===== config.mk =====
export PLATFORM = asap7
export DESIGN_NAME = txpll_lane_reset_seq
export DESIGN_NICKNAME = d
export VERILOG_FILES = /design/src/rtl/txpll_lane_reset_seq.sv
export SDC_FILE = /design/constraint.sdc
export NUM_CORES = 1
export LEC_CHECK = 0
export CAP_MARGIN = 15
export CORE_MARGIN = 1
export CORE_UTILIZATION = 23
export CORNER = BC
export CTS_CLUSTER_DIAMETER = 15
export DETAILED_ROUTE_END_ITERATION = 12
export DONT_BUFFER_PORTS = 1
export SYNTH_ARGS = -nofsm -noshare
export SYNTH_HDL_FRONTEND = slang
export SYNTH_SLANG_ARGS = --single-unit

===== constraint.sdc =====
# times in ps, capacitances in fF
create_clock -name CLK -period 365 [get_ports CLK]
set_input_delay 73 -clock CLK [delete_from_list [all_inputs] [get_ports CLK]]
set_output_delay 73 -clock CLK [all_outputs]
set_load 1 [all_outputs]

===== src/rtl/txpll_lane_reset_seq.sv =====
// Lane PMA/PCS reset sequencer behind the TX PLL: debounces lock, releases resets in order,
// supervises lock loss and timeouts with bounded retry and a sticky fault.
module txpll_lane_reset_seq #(
    parameter int LOCK_STABLE_CYCLES   = 1024,
    parameter int PMA_HOLD_CYCLES      = 64,
    parameter int PCS_DELAY_CYCLES     = 32,
    parameter int LOCK_TIMEOUT_CYCLES  = 65536,
    parameter int READY_TIMEOUT_CYCLES = 65536,
    parameter int MAX_RETRIES          = 3,
    parameter int CNT_W                = 17
) (
    input  logic       CLK,
    input  logic       RST,
    input  logic       PLL_LOCK,
    input  logic       LANE_READY,
    input  logic       CLEAR_FAULT,
    output logic       PMA_RESET,
    output logic       PCS_RESET,
    output logic       TX_READY,
    output logic       FAULT,
    output logic [1:0] RETRY_COUNT,
    output logic [2:0] STATE
);

    typedef enum logic [2:0] {
        ST_HOLD        = 3'd0,
        ST_WAIT_LOCK   = 3'd1,
        ST_LOCK_STABLE = 3'd2,
        ST_PMA_REL     = 3'd3,
        ST_WAIT_READY  = 3'd4,
        ST_READY       = 3'd5,
        ST_FAULT       = 3'd6
    } state_t;

    // Terminal counter values: a state lasting N cycles is left when the counter reads N-1.
    localparam logic [CNT_W-1:0] HOLD_LAST     = CNT_W'(PMA_HOLD_CYCLES - 1);
    localparam logic [CNT_W-1:0] LOCK_TO_LAST  = CNT_W'(LOCK_TIMEOUT_CYCLES - 1);
    localparam logic [CNT_W-1:0] STABLE_LAST   = CNT_W'(LOCK_STABLE_CYCLES - 1);
    localparam logic [CNT_W-1:0] PCS_LAST      = CNT_W'(PCS_DELAY_CYCLES - 1);
    localparam logic [CNT_W-1:0] READY_TO_LAST = CNT_W'(READY_TIMEOUT_CYCLES - 1);
    localparam logic [1:0]       RETRY_MAX     = 2'(MAX_RETRIES);

    state_t           state;
    state_t           state_next;
    logic [CNT_W-1:0] cnt;
    logic [CNT_W-1:0] cnt_next;
    logic [1:0]       retry;
    logic [1:0]       retry_next;
    logic             timeout;
    logic             lock_meta;
    logic             lock_s;
    logic             ready_meta;
    logic             ready_s;

    // PLL_LOCK and LANE_READY come from other clock domains.
    always_ff @(posedge CLK) begin
        if (RST) begin
            lock_meta  <= 1'b0;
            lock_s     <= 1'b0;
            ready_meta <= 1'b0;
            ready_s    <= 1'b0;
        end else begin
            lock_meta  <= PLL_LOCK;
            lock_s     <= lock_meta;
            ready_meta <= LANE_READY;
            ready_s    <= ready_meta;
        end
    end

    always_ff @(posedge CLK) begin
        if (RST) begin
            state <= ST_HOLD;
            cnt   <= '0;
            retry <= 2'd0;
        end else begin
            state <= state_next;
            cnt   <= cnt_next;
            retry <= retry_next;
        end
    end

    // Lock loss is tested before any timeout so a lost lock never consumes a retry.
    always_comb begin
        state_next = state;
        retry_next = retry;
        timeout    = 1'b0;

        case (state)
            ST_HOLD: begin
                if (cnt == HOLD_LAST) state_next = ST_WAIT_LOCK;
            end
            ST_WAIT_LOCK: begin
                if (lock_s)                    state_next = ST_LOCK_STABLE;
                else if (cnt == LOCK_TO_LAST)  timeout    = 1'b1;
            end
            ST_LOCK_STABLE: begin
                if (!lock_s)                   state_next = ST_WAIT_LOCK;
                else if (cnt == STABLE_LAST)   state_next = ST_PMA_REL;
            end
            ST_PMA_REL: begin
                if (!lock_s)                   state_next = ST_HOLD;
                else if (cnt == PCS_LAST)      state_next = ST_WAIT_READY;
            end
            ST_WAIT_READY: begin
                if (!lock_s) begin
                    state_next = ST_HOLD;
                end else if (ready_s) begin
                    state_next = ST_READY;
                    retry_next = 2'd0;
                end else if (cnt == READY_TO_LAST) begin
                    timeout = 1'b1;
                end
            end
            ST_READY: begin
                if (!lock_s || !ready_s)       state_next = ST_HOLD;
            end
            ST_FAULT: begin
                if (CLEAR_FAULT) begin
                    state_next = ST_HOLD;
                    retry_next = 2'd0;
                end
            end
            default: state_next = ST_HOLD;
        endcase

        if (timeout) begin
            if (retry == RETRY_MAX) begin
                state_next = ST_FAULT;
            end else begin
                state_next = ST_HOLD;
                retry_next = retry + 2'd1;
            end
        end

        cnt_next = (state_next != state) ? '0 : cnt + 1'b1;
    end

    always_comb begin
        PMA_RESET   = (state == ST_HOLD) || (state == ST_WAIT_LOCK) ||
                      (state == ST_LOCK_STABLE) || (state == ST_FAULT);
        PCS_RESET   = !((state == ST_WAIT_READY) || (state == ST_READY));
        TX_READY    = (state == ST_READY);
        FAULT       = (state == ST_FAULT);
        RETRY_COUNT = retry;
        STATE       = state;
    end

endmodule


==> flow_metrics.tcl, run 1 <==
set metrics [dict create \
    die_width_microns 11.5 \
    yosys.cell_types.count 30 \
    m2_usage_pct 7.54 \
    timing.rr.start "cnt[0]$_SDFF_PP0_" \
    crit_type "reg -> reg" \
    critPathLaunchType "register" \
    cts_tree "built" \
    grtUsagem3_pct 5.51 \
    portBuffers 0 \
    drt_pass1_iterations 4 \
    fin_util_pct 25.9 \
    power_leakage_uw 0.0140 \
    grt_pass1_wl_microns 567 \
    grt.overflow.total 0 \
    first_iter_violations 27 \
    cp-startpoint "cnt[0]$_SDFF_PP0_" \
    n_antenna_cell 0 \
    syn-cell-area_sq_um 20.6 \
    dpl_cell_area_sq_um 22.1 \
    clkTransAtPathRegs_ps 29 \
    fmax_ghz 3.30 \
    top_usage_layer "M2" \
    ant_nets 0 \
    tightest_slew_ps 101 \
    power_per_cell_area_nw_per_um2 7100 \
    ff_latch_area_sq_um 7.58 \
    route.detailed.drc 0 \
    synth_top_area_cell "DFFHQNx1" \
    holdWs_ps 27.5 \
    cts_hold_buf 0 \
    status "finished, final reports clean" \
    syn_avg_cell_area_sq_um 0.132 \
    cp_data_required_time_ps 394 \
    layout_commonest_cell "DFFHQNx1" \
    drv_cap 0 \
    core-area_sq_um 86.3 \
    drive_gt1_share_pct 28.1 \
    routed_wl_microns 321 \
    finalHoldViolCount 0 \
    clock_latency_ps 36 \
    syn_to_final_growth_pct 8.28 \
    crit_path_end_kind "register" \
    arrival_ps 332 \
    htreeDepth 1 \
    period_share_pct 83.0 \
    yosys_warnings 1 \
    drv_slew 0 \
    nets 160 \
    post_drt_wl_per_cell_microns 1.45 \
    start_util_pct 23.9 \
    mostFrequentLayoutCells "DFFHQNx1 (26), AND3x1 (14), AND2x2 (14)" \
    hold_path.class "in -> reg" \
    nFillCells 377 \
    seq_area_frac_synth_pct 36.8 \
    ctsResizeCount 0 \
    cts_max_path_buffers 2 \
    grt_usage_pct 3.21 \
    rsz0062_at_grt "false" \
    grt_max_degree 18 \
    tns_ps 0 \
    post-place-ws_ps 63.9 \
    synth_cells 156 \
    multi_input_area_sq_um 11.9 \
    grt_pass1_vias 1250 \
    post-cts-setup-buffers 0 \
    ys_seq_elements 26 \
    cp_max_fo 17 \
    num_vias 1305 \
    synthTopCellsByArea "DFFHQNx1 (37%), AND2x2 (5.9%), AND3x1 (5.9%), OAI21x1 (5.1%), NAND2x1 (4.2%)" \
    dpl.hpwl_microns 240 \
    num_rows 34 \
    period_minus_slack_ps 303 \
    ioPinCount 14 \
    max_slew_margin_pct 68.3 \
    place_congestion 0.538 \
    grtUsagem4_pct 1.62 \
    setup_viol 0 \
    fp.dieArea_sq_um 131 \
    root_buffer "BUFx2" \
    drt-vias-per-instance 5.90 \
    cts_buffers 3 \
    hold_start "RST" \
    die_y_microns 11.5 \
    syn_nets 161 \
    clkSinkCount 26 \
    final_area_sq_um 22.3 \
    max-vdd-ir-drop_uv 1340 \
    fin_skew_ps 2.94 \
    synth_top_area_share_pct 36.8 \
    fin_ws_ps 61.9 \
]
-- critical path: stages, from the launching register on --
cell	delay, ps
DFFHQNx1	52
OR5x1	35
OR4x1	39
OR4x1	46
OA211x2	33
XNOR2x1	11
AND5x2	48
AND3x1	25
-- flip-flops by register name, summed over array words and instances (netlist names) --
name	flops
lock_s	1
ready_s	1
ready_meta	1
STATE	3
cnt	17
RETRY_COUNT	2
lock_meta	1
-- metal layers --
layer / wire length, microns / part of all wire (%) / up-vias
M7: 0 / 0 / -
M6: 0 / 0 / 0
M5: 8 / 2.5 / 0
M4: 30 / 9.3 / 7
M3: 140 / 44 / 48
M2: 141 / 44 / 715
M1: - / - / 535
-- area by class of cell --
type	instances	share of cell area [%]
Multi-Input combinational cell	112	53.2
Sequential cell	26	34.0
Tap cell	68	8.88
Inverter	9	1.76
Timing Repair Buffer	3	1.18
Clock buffer	3	0.980
-- cell usage after synthesis, drive strengths merged --
library cell,n
AND5,1
AND4,5
AOI22,1
OR4,5
OR2,5
AOI21,1
OA211,4
INV,9
XOR2,5
AO211,1
OR5,1
OA21,2
OAI21,9
OA33,1
NOR3,1
DFFHQN,26
OR3,10
NAND2,10
AND2,15
XNOR2,3
AND3,14
NOR2,6
AO21,9
OA31,1
BUF,9
NAND3,2
-- final timing paths --
path | endpoint | slack (ps) | depth (start not counted)
max | cnt[13]$_SDFF_PP0_ | 62 | 7
min | lock_s$_SDFF_PP0_ | 27 | 1
max reg2reg | cnt[13]$_SDFF_PP0_ | 62 | 7
min reg2reg | lock_s$_SDFF_PP0_ | 34 | 1
-- through the flow --
step	power, uW	cells
after global placement	121	218
after CTS	160	221
final	158	221
after detailed placement	122	218
after floorplan	122	156
after global routing	163	221
-- power by group --
group	internal, uW	switching [uW]
combinational	3.52	2.78
clock	11.3	29.8
sequential	109	2.29
-- cell families (layout without fill, tap and decap cells) --
logic type | Yosys count | after routing | share of synthesized area, %
flops | 26 | 26 | 36.8
xor+xnor | 8 | 8 | 6.29
compound gates | 29 | 29 | 16.3
buf+inv | 18 | 15 | 5.59
simple gates | 75 | 75 | 35.0
Note: power is estimated with default switching activity, not from simulation.
==> inputs of run 2 (changes only) <==
--- a/config.mk
+++ b/config.mk
@@ -5,6 +5,7 @@
 export SDC_FILE = /design/constraint.sdc
 export NUM_CORES = 1
 export LEC_CHECK = 0
+export ABC_AREA = 1
 export CAP_MARGIN = 15
 export CORE_MARGIN = 1
 export CORE_UTILIZATION = 23
==> constraint.sdc (replaced) <==
# times in ps, capacitances in fF
create_clock -name CLK -period 280 [get_ports CLK]
set_input_delay 56 -clock CLK [delete_from_list [all_inputs] [get_ports CLK]]
set_output_delay 56 -clock CLK [all_outputs]
set_load 1 [all_outputs]
==> run 2 against run 1 <==
Final cell count is 31% higher. Clock skew hardly changed. Register-to-register slack worse by 41 ps. Clock-buffer cell count is 1 higher. Synthesized area is 33% higher. Flip-flop and latch count stayed put. Global-route usage is 0.26 points lower. Fmax is 17% higher. Clock power is 87% higher. Die area is 27% higher. Cell area is 35% higher. Critical endpoint is now cnt[6]$_SDFF_PP0_. Largest cell class unchanged.
==> flow_metrics.tcl, run 2 <==
set metrics [dict create \
    syn_avg_cell_area_sq_um 0.135 \
    max-vdd-ir-drop_uv 2470 \
    m4_wirelength_microns 18 \
    pwr-share-comb_pct 7.7 \
    nets 216 \
    p_sw_uw 55.7 \
    first_iter_violations 22 \
    tightest_slew_ps 58.5 \
    finalHoldViolCount 0 \
    fin_skew_ps 2.94 \
    crit_type "reg -> reg" \
    clkTransAtPathRegs_ps 21 \
    power.internal_uw 184 \
    cp_data_required_time_ps 310 \
    max_slew_margin_pct 81.7 \
    clock_latency_ps 41 \
    grt_max_degree 15 \
    min_to "lock_s$_SDFF_PP0_" \
    arrival_ps 289 \
    syn_nets 208 \
    synth_ff_type "DFFHQNx1" \
    status "finished, final reports clean" \
    layout_commonest_cell "NOR2x1" \
    dpl.hpwl_microns 317 \
    drt-vias-per-instance 5.14 \
    fin_util_pct 25.7 \
    seq_area_frac_synth_pct 27.7 \
    root_buffer "BUFx4" \
    drv_cap 0 \
    place_congestion 0.521 \
    fp.dieArea_sq_um 166 \
    m3_length_microns 178 \
    period_share_pct 92.5 \
    ctsResizeCount 0 \
    n_antenna_cell 0 \
    yosys.cell_types.count 30 \
    synth_top_area_share_pct 27.7 \
    post-cts-setup-buffers 0 \
    timing.rr.end "cnt[6]$_SDFF_PP0_" \
    drt_pass1_iterations 3 \
    cts_hold_buf 0 \
    power_leakage_uw 0.0180 \
    grt_pass1_vias 1392 \
    num_rows 40 \
    fmax_ghz 3.86 \
    cts_max_path_buffers 2 \
    cp_max_fo 13 \
    cts_buffers 3 \
    synthTopCellsByCount "NOR2x1 (31), NAND2x1 (29), DFFHQNx1 (26)" \
    routed_wl_microns 384 \
    yosys_warnings 1 \
    top_register "cnt" \
    cp_top_family "simple AND/OR/NAND/NOR gates" \
    ys_seq_elements 26 \
    yosysMostFrequentCell "NOR2x1" \
    synth_cells 203 \
    hold_start "RST" \
    core-area_sq_um 117 \
    drive_gt1_share_pct 30.5 \
    timing.rr.start "STATE[0]$_SDFF_PP0_" \
    num_vias 1492 \
    htreeDepth 1 \
    syn-cell-area_sq_um 27.3 \
    drv_slew 0 \
    die_y_microns 12.9 \
    cp_slowest_cell "DFFHQNx1" \
    period_minus_slack_ps 259 \
    setup_viol 0 \
    wl_m2_microns 171 \
    grt_pass1_wl_microns 648 \
    nFillCells 513 \
    cp_cell_sequence "BUFx3 -> NOR2x1 -> AND3x1 -> OAI21x1 -> INVx1 -> NOR2x1 -> NAND2x1 -> NAND3x1 -> NAND2x1 -> NAND2x2 -> BUFx6f -> NOR3x1" \
    portBuffers 0 \
    rsz0062_at_grt "false" \
    r2r_cells 12 \
    synthTopCellsByArea "DFFHQNx1 (28%), NOR3x2 (12%), NOR2x1 (9.9%), NAND2x1 (9.3%), NOR3x1 (4.1%)" \
    grt_usage_pct 2.96 \
    synth_top_area_cell "DFFHQNx1" \
    route.detailed.drc 0 \
    seq_power_share_pct 60.2 \
    syn_to_final_growth_pct 10.4 \
    die_width_microns 12.9 \
    async_reset_ff_share_pct 0 \
    clock_power_share_pct 32.1 \
    max_stage_delay_ps 54 \
    hold_path.class "in -> reg" \
    tns_ps 0 \
    ioPinCount 14 \
    ant_nets 0 \
    start_util_pct 23.3 \
    power_per_cell_area_nw_per_um2 7940 \
    r2r_setup_slack_ps 21 \
    crit_path_end_kind "register" \
    largest_register_ffs 17 \
    mostFrequentLayoutCells "NOR2x1 (31), NAND2x1 (29), DFFHQNx1 (26)" \
    cp_num_buf_inv 3 \
    post_drt_wl_per_cell_microns 1.32 \
    hold_path_depth 1 \
    critPathLaunchType "register" \
    grt.overflow.total 0 \
    holdWs_ps 6.34 \
    clkSinkCount 26 \
    cts_tree "built" \
    switching_share_pct 23.2 \
]
## run 2: cell types whose count changed in the layout (fill, tap and decap cells not counted), sizes merged, moves of 6 or more
cell,before,now
OR3,10,0
NOR3,1,18
NAND2,10,32
NOR2,6,34
AND3,14,8
INV,9,27
## run 2: metal layers
layer  vias to the layer above  GRT usage, %  part of all wire [%]
M1                         640             -                     -
M5                           0          1.22                   3.9
M7                           -             0                     0
M2                         806          7.09                    45
M4                          10         0.697                   4.7
M6                           0             0                     0
M3                          36          5.51                    46
## run 2: logic make-up after synthesis
| family | count (synthesis) | synth area share (%) |
|---|---|---|
| DFF | 26 | 27.7 |
| buffers and inverters | 31 | 7.31 |
| xor gates and xnor gates | 11 | 6.45 |
| and+or+nand+nor | 111 | 49.1 |
| AOI/OAI and AO/OA | 24 | 9.44 |
## run 2: worst max-delay path by stage
stage / end / start / depth (start not counted)
3_3_place_gp: cnt[0]$_SDFF_PP0_ / cnt[0]$_SDFF_PP0_ / 10
5_1_grt: cnt[6]$_SDFF_PP0_ / cnt[0]$_SDFF_PP0_ / 10
4_1_cts: cnt[8]$_SDFF_PP0_ / cnt[0]$_SDFF_PP0_ / 10
3_5_place_dp: cnt[0]$_SDFF_PP0_ / cnt[0]$_SDFF_PP0_ / 10
6_report: cnt[6]$_SDFF_PP0_ / STATE[0]$_SDFF_PP0_ / 12
2_1_floorplan: cnt[0]$_SDFF_PP0_ / cnt[0]$_SDFF_PP0_ / 11
## run 2: layout make-up
class	instances	area (sq um)	area share, %
clock buffers	4	0.423	1.40
multi-input cells	146	17.8	58.8
flip-flops and latches	26	7.58	25.1
inverters	27	1.24	4.11
well taps	80	2.33	7.73
repair buffers	7	0.846	2.80
## run 2: worst register-to-register path, stage delays in order, from the launching register on
cell and delay, ps:
DFFHQNx1 54, BUFx3 24, NOR2x1 17, AND3x1 27, OAI21x1 16, INVx1 11, NOR2x1 10, NAND2x1 13
NAND3x1 9, NAND2x1 13, NAND2x2 10, BUFx6f 24, NOR3x1 19
## run 2: power groups by stage
stage                     sequential (uW)  combinational (uW)  clock (uW)
after floorplan                       150                17.9           0
after global placement                150                18.5           0
after detailed placement              150                18.6           0
after CTS                             144                18.7        79.0
after global routing                  144                19.3        82.3
final                                 144                18.5        76.9
## run 2: through the flow
step / setup WS, ps / instance area [sq um] / power (uW) / std cells
final: 21.0 / 30.2 / 240 / 290
after detailed placement: 21.8 / 29.8 / 169 / 286
after CTS: 23.5 / 30.2 / 242 / 290
after floorplan: 24.9 / 27.3 / 168 / 203
after global placement: 24.8 / 29.8 / 168 / 286
after global routing: 10.8 / 30.2 / 246 / 290
==> inputs of run 3 (changes only) <==
--- a/config.mk
+++ b/config.mk
@@ -5,7 +5,6 @@
 export SDC_FILE = /design/constraint.sdc
 export NUM_CORES = 1
 export LEC_CHECK = 0
-export ABC_AREA = 1
 export CAP_MARGIN = 15
 export CORE_MARGIN = 1
 export CORE_UTILIZATION = 23
==> run 3 against run 2 <==
Combinational power is 36% lower. Register-to-register slack got worse by 7 ps. Global-route usage grew 0.16 points. Critical path type unchanged. Total power decreased by 12%. Flip-flop and latch count is the same.
==> flow_metrics.tcl, run 3 (synthesis results as in run 1) <==
set metrics [dict create \
    timing.rr.start "cnt[3]$_SDFF_PP0_" \
    switching_share_pct 22.4 \
    cts_buffers 3 \
    max-vdd-ir-drop_uv 1690 \
    cts_tree "built" \
    num_vias 1348 \
    portBuffers 0 \
    nFillCells 392 \
    grt_pass1_vias 1217 \
    layout_commonest_cell "DFFHQNx1" \
    power.internal_uw 163 \
    period_share_pct 94.9 \
    clkTransAtPathRegs_ps 30 \
    ant_nets 0 \
    m2_usage_pct 7.40 \
    power_leakage_uw 0.0155 \
    clock_latency_ps 37 \
    critPathLaunchType "register" \
    drv_slew 0 \
    drt-vias-per-instance 5.84 \
    crit_type "reg -> reg" \
    htreeDepth 1 \
    setup_viol 0 \
    fin_skew_ps 3.32 \
    holdWs_ps 9.99 \
    grt.overflow.total 0 \
    root_buffer "BUFx2" \
    top_usage_layer "M2" \
    nets 170 \
    status "finished, final reports clean" \
    grt_max_degree 18 \
    place_congestion 0.554 \
    core-area_sq_um 86.3 \
    die_y_microns 11.5 \
    mostFrequentLayoutCells "DFFHQNx1 (26), AND3x1 (14), AND2x2 (14)" \
    period_minus_slack_ps 266 \
    fp.dieArea_sq_um 131 \
    top_register "cnt" \
    pwr-share-comb_pct 5.7 \
    ioPinCount 14 \
    die_width_microns 11.5 \
    drv_cap 0 \
    grtUsagem3_pct 5.53 \
    hold_start "RST" \
    fin_ws_ps 14.3 \
    finalHoldViolCount 0 \
    grt_pass1_wl_microns 549 \
    syn_to_final_growth_pct 13.8 \
    max_slew_margin_pct 78.9 \
    seq_power_share_pct 68.4 \
    post_drt_wl_per_cell_microns 1.52 \
    post-place-ws_ps 6.67 \
    clock_power_share_pct 26.0 \
    power_per_cell_area_nw_per_um2 8950 \
    drive_gt1_share_pct 32.5 \
    num_rows 34 \
    hold_path.class "in -> reg" \
    clkSinkCount 26 \
    start_util_pct 23.9 \
    cts_max_path_buffers 2 \
    cp_data_required_time_ps 309 \
    fmax_ghz 3.76 \
    largest_register_ffs 17 \
    n_antenna_cell 0 \
    cp_max_fo 9 \
    drt_pass1_iterations 2 \
    p_sw_uw 46.9 \
    first_iter_violations 23 \
    crit_path_end_kind "register" \
    grt_usage_pct 3.12 \
    dpl.hpwl_microns 260 \
    cp-startpoint "cnt[3]$_SDFF_PP0_" \
    tightest_slew_ps 67.5 \
    arrival_ps 294 \
    cts_hold_buf 0 \
    grtUsagem4_pct 1.65 \
    rsz0062_at_grt "false" \
    routed_wl_microns 351 \
    route.detailed.drc 0 \
]
## run 3: worst paths after layout
path                              to  slack (ps)  cells past startpoint
setup / recovery  cnt[10]$_SDFF_PP0_          14                      8
hold / removal    ready_s$_SDFF_PP0_          10                      1
setup reg to reg  cnt[10]$_SDFF_PP0_          14                      8
hold reg to reg   ready_s$_SDFF_PP0_          34                      1
## run 3: cell type report
type,count,area (sq um),share of cell area [%]
tap,68,1.98,8.45
multi-input combinational,113,12.2,51.9
clock buffer,3,0.219,0.932
sequential,26,7.58,32.3
timing repair buffer,12,1.11,4.72
inverter,9,0.394,1.68
## run 3: critical path, stage by stage, from the launching register on
cell and delay [ps]:
DFFHQNx1 46, OR5x1 37, OR4x1 35, OR4x1 31, BUFx3 19, OAI21x1 10
AO21x1 17, AND5x2 38, AND3x1 21
## run 3: timing repair
action | CTS | global route
endpoints found under the hold margin | 0 | 0
setup buffers | 0 | 0
gates resized for setup | 0 | 1
setup endpoints to repair | 0 | 3
## run 3: metrics by stage
stage               setup TNS, ps  utilization, %  total power [uW]  std cells  instance area (sq um)
global route                    0            27.2               216        231                   23.5
global placement                0            26.6               160        227                   22.9
CTS                             0            26.9               211        230                   23.2
finish                          0            27.2               210        231                   23.5
detailed placement              0            26.6               161        227                   22.9
floorplan                    -193               -               158        156                   20.6
## run 3: per-layer routing
layer | share of wire, % | routed length, microns | up-vias
M2 | 45 | 157 | 721
M5 | 1.4 | 5 | 0
M6 | 0 | 0 | 0
M1 | - | - | 559
M4 | 8.5 | 30 | 10
M7 | 0 | 0 | -
M3 | 45 | 157 | 58
## run 3: power groups by stage
stage	combinational (uW)	sequential, uW	clock, uW
CTS	11.5	144	55.5
finish	11.9	144	54.5
global route	12.5	144	59.3
floorplan	9.08	149	0
global placement	11.4	149	0
detailed placement	11.5	149	0
